`config.mk`:
```
export PLATFORM = ihp-sg13g2
export DESIGN_NAME = shift_cmd_sequencer
export DESIGN_NICKNAME = d
export VERILOG_FILES = /design/src/rtl/shift_cmd_sequencer.sv
export SDC_FILE = /design/constraint.sdc
export NUM_CORES = 1
export LEC_CHECK = 0
export BUFFER_PORTS_ARGS = -buffer_cell sg13g2_buf_2
export CORE_AREA = 20 20 83 86
export DETAILED_ROUTE_END_ITERATION = 12
export DIE_AREA = 0 0 103 106
export SYNTH_ARGS = -nofsm -noshare
export SYNTH_HDL_FRONTEND = slang
export SYNTH_SLANG_ARGS = --single-unit
```
`constraint.sdc`:
```
create_clock -name CLK -period 0.85 [get_ports CLK]
set_clock_uncertainty 0.05 [all_clocks]
set_input_delay 0.0425 -clock CLK [delete_from_list [all_inputs] [get_ports CLK]]
set_output_delay 0.0425 -clock CLK [all_outputs]
set_load 0.1 [all_outputs]
```
`src/rtl/shift_cmd_sequencer.sv`:
```
// shift_cmd_sequencer: accepts shift/load commands over a valid/ready handshake
// and drives s/value/MSB/LSB of a universal shift register for the required
// number of cycles, reading Q back to source rotate/arithmetic serial bits.
// Optional feature macro: SHIFT_SEQ_ROTATE_EN enables ROR (op 3) and ROL (op 4);
// without it those ops are rejected like any other illegal op.
module shift_cmd_sequencer #(
    parameter int WIDTH = 4,
    parameter int CNT_W = 3
) (
    input  logic             CLK,
    input  logic             Clear,
    input  logic             cmd_valid,
    output logic             cmd_ready,
    input  logic [2:0]       cmd_op,
    input  logic [WIDTH-1:0] cmd_data,
    input  logic [CNT_W-1:0] cmd_count,
    input  logic             cmd_fill,
    input  logic [WIDTH-1:0] Q_in,
    output logic [1:0]       s,
    output logic [WIDTH-1:0] value,
    output logic             MSB,
    output logic             LSB,
    output logic             done,
    output logic             err
);

    localparam logic [2:0] OP_LOAD = 3'd0;
    localparam logic [2:0] OP_SHR  = 3'd1;
    localparam logic [2:0] OP_SHL  = 3'd2;
    localparam logic [2:0] OP_ROR  = 3'd3;
    localparam logic [2:0] OP_ROL  = 3'd4;
    localparam logic [2:0] OP_ASR  = 3'd5;

    typedef enum logic {IDLE, RUN} state_t;

    state_t           state, state_nxt;
    logic [2:0]       op_q;
    logic             fill_q;
    logic [CNT_W-1:0] cnt;
    logic             accept;
    logic             legal;
    logic [CNT_W-1:0] load_cnt;

    assign cmd_ready = (state == IDLE) && !Clear;
    assign accept    = cmd_valid && cmd_ready;

    // Decode legality and the number of register cycles the offered command needs
    always_comb begin
        legal    = 1'b0;
        load_cnt = '0;
        case (cmd_op)
            OP_LOAD, OP_SHR, OP_SHL, OP_ASR: legal = 1'b1;
`ifdef SHIFT_SEQ_ROTATE_EN
            OP_ROR, OP_ROL:                  legal = 1'b1;
`endif
            default:                         legal = 1'b0;
        endcase
        if (legal) begin
            if (cmd_op == OP_LOAD) load_cnt = CNT_W'(1);
            else                   load_cnt = cmd_count;
        end
    end

    // State register; Clear aborts any command in flight
    always_ff @(posedge CLK) begin
        if (Clear) state <= IDLE;
        else       state <= state_nxt;
    end

    // Next state plus register mode and serial inputs (serial bits track Q_in live)
    always_comb begin
        state_nxt = state;
        s         = 2'b00;
        MSB       = 1'b0;
        LSB       = 1'b0;
        case (state)
            IDLE: begin
                // zero-cycle commands complete without ever leaving IDLE
                if (accept && load_cnt != '0) state_nxt = RUN;
            end
            RUN: begin
                if (cnt == CNT_W'(1)) state_nxt = IDLE;
                case (op_q)
                    OP_LOAD: s = 2'b11;
                    OP_SHR:  begin s = 2'b01; MSB = fill_q;         end
                    OP_SHL:  begin s = 2'b10; LSB = fill_q;         end
                    OP_ROR:  begin s = 2'b01; MSB = Q_in[0];        end
                    OP_ROL:  begin s = 2'b10; LSB = Q_in[WIDTH-1];  end
                    OP_ASR:  begin s = 2'b01; MSB = Q_in[WIDTH-1];  end
                    default: s = 2'b00;
                endcase
            end
            default: state_nxt = IDLE;
        endcase
    end

    // Command latch, remaining-cycle counter and the done/err pulses
    always_ff @(posedge CLK) begin
        if (Clear) begin
            value  <= '0;
            op_q   <= '0;
            fill_q <= 1'b0;
            cnt    <= '0;
            done   <= 1'b0;
            err    <= 1'b0;
        end else begin
            done <= 1'b0;
            err  <= 1'b0;
            if (accept) begin
                op_q   <= cmd_op;
                fill_q <= cmd_fill;
                value  <= cmd_data;
                cnt    <= load_cnt;
                if (load_cnt == '0) begin
                    done <= 1'b1;
                    err  <= !legal;
                end
            end else if (state == RUN) begin
                cnt <= cnt - 1'b1;
                if (cnt == CNT_W'(1)) done <= 1'b1;
            end
        end
    end

endmodule

```
==> reports/metrics.yaml <==
initial_utilization_pct: 38.9
peakVddDrop_mv: 4.04
gp_congestion: 0.510
synth_top_cell_by_area: "dfrbpq_1"
port_buffers: 26
synth-seq-cells: 14
ios: 29
p_sw_mw: 0.399
htreeDepth: 1
powerDensity_nw_per_um2: 749
place_hpwl_mm: 2.43
clkPwrFrac_pct: 12.4
end_kind: "output pin"
crit_start: "fill_q$_SDFFE_PP0P_"
placementRows: 16
relSlewSlack_pct: 91.3
design_area_um2: 2160
dp_worst_setup_slack_ps: 1.93
critPathKind: "register to output pin"
nFillCells: 208
drtIter0Drc: 38
period_needed_ps: 975
n_tap_cell: 0
die_w_um: 103
synthTopCellsByArea: "dfrbpq_1, mux2_1, nor2b_1"
p_int_mw: 1.22
leakagePower_nw: 117
final_common_cell: "buf_2"
timing.final.ws_setup_ps: -125
seqPwrFrac_pct: 61.2
ys_warn_count: 1
overflow: 0
slew_violations: 0
required_ps: 760
yosysSeqAreaShare_pct: 46.7
insertion_delay_ps: 170
placed_cell_area_um2: 1940
vias: 748
hold_viol_final: 0
grt_pass1_vias: 820
min-delay-start: "cmd_count[2]"
finalPower_mw: 1.62
hp-class: "input pin to register"
drv_fanout: 0
finalSetupViolations: 4
coreArea_um2: 3770
max_freq_mhz: 1030
yosysTopAreaCellShare_pct: 46.7
drc_errors: 0
grt_start_max_net_pins: 8
n_antenna_cell: 0
final_cell_mix: "buf_2, tiehi, nor2b_1"
avgSynthCellArea_um2: 16.5
drv_cap: 0
cts_tree: "done"
viasPerCell: 5.09
syn-cell-area_um2: 1470
violations: "setup timing"
dieArea_um2: 10900
clk_transition_reported_paths_ps: 80
critPathArrivalTime_ps: 880
worst_pin_slew_ps: 219
drive_gt1_share_pct: 34.7
cts_num_sinks: 14
status: "complete, but fails checks"
synth_cells: 89
route.antenna.remaining_nets: 0
antenna_found_initial: 0
grtUsageTotal_pct: 4.13
fin_tns_setup_ps: -293
die_y_um: 106
grt_pass1_wl_mm: 4.93
crit_fanout: 2
synth.distinct_cells: 24
hold_slack_ps: 24.7
period_share_pct: 115
drt-total-wl_mm: 2.98
swShare_pct: 24.7
synthToLayoutAreaGrowth_pct: 47.1
root_buffer: "buf_2"
r2r_start: "state$_SDFF_PP0_"
wire_per_inst_um: 20.2
rsz0062_at_grt: "true"
nets: 167
cts_inserted_buffers: 3
p_comb_share_pct: 26.5
dr.pass1.iters: 4
critPathLaunchType: "register"
cts_buffer_depth: 2
==> worst max-delay path, stage by stage (launching register included) <==
cell      delay, ps
dfrbpq_1        200
nor2b_2         110
a21oi_1          40
o21ai_1          90
and3_2          170
buf_16          100
==> logic make-up after synthesis <==
| kind of cell | count (synthesis) | share of synthesized area, % |
|---|---|---|
| muxes | 8 | 9.89 |
| AOI/OAI and AO/OA | 18 | 12.2 |
| buffers and inverters | 6 | 3.09 |
| and+or+nand+nor | 42 | 27.6 |
| other | 1 | 0.494 |
| DFF | 14 | 46.7 |
==> per-stage QoR <==
step / utilization [%] / std cells
finish: 57.2 / 147
detailed placement: 51.5 / 134
global placement: 51.5 / 134
global route: 57.2 / 147
floorplan: - / 102
CTS: 56.3 / 145
==> final timing paths <==
| check | end | slack (ps) | depth (start not counted) |
|---|---|---|---|
| max reg2reg | cnt[2]$_SDFFE_PP0P_ | -20 | 4 |
| max | MSB | -120 | 5 |
| min | cnt[2]$_SDFFE_PP0P_ | 20 | 3 |
| min reg2reg | state$_SDFF_PP0_ | 330 | 2 |
==> state kept, by name (all words and copies together) (netlist names) <==
register,count
cnt,3
state,1
err,1
value,4
done,1
fill_q,1
op_q,3
==> final cells by class <==
class                           count  area (um2)  share of cell area, %
Sequential cell                    14         693                   32.1
Inverter                            3        16.3                  0.756
Tie cell                           14         102                   4.71
Clock buffer                        3        27.2                   1.26
Multi-Input combinational cell     68         757                   35.0
Timing Repair Buffer               45         564                   26.1
==> power by group through the flow <==
stage               Clock [mW]  Combinational, mW  Sequential [mW]
finish                   0.200              0.428            0.989
global placement             0              0.379             1.00
detailed placement           0              0.385             1.00
global route             0.232              0.458            0.992
CTS                      0.211              0.416            0.988
floorplan                    0              0.197             1.07
==> synth_stat cells (all sizes together) <==
cell	count
a21o	1
a21oi	9
a221oi	2
and2	2
and3	1
buf	3
dfrbpq	14
inv	3
mux2	8
nand2	4
nand2b	4
nand3	4
nand3b	2
nand4	4
nor2	4
nor2b	15
o21ai	6
or2	1
or3	1
tiehi	1
==> routing by layer <==
metal	vias to the layer above	routed length, um	global-route usage (%)
Metal2	313	1690	11.2
Metal4	0	29	0
Metal3	11	1260	6.09
Metal1	424	-	-
Metal5	-	0	0
==> timing repair <==
| action | in CTS | in global routing |
|---|---|---|
| setup endpoints to repair | 13 | 17 |
| hold buffers | 6 | 0 |
| resized for setup | 9 | 6 |
| hold endpoints to repair | 6 | 0 |
| pin swaps | 2 | 2 |
| setup buffers | 2 | 2 |
Power figures use the tool's default switching activity.
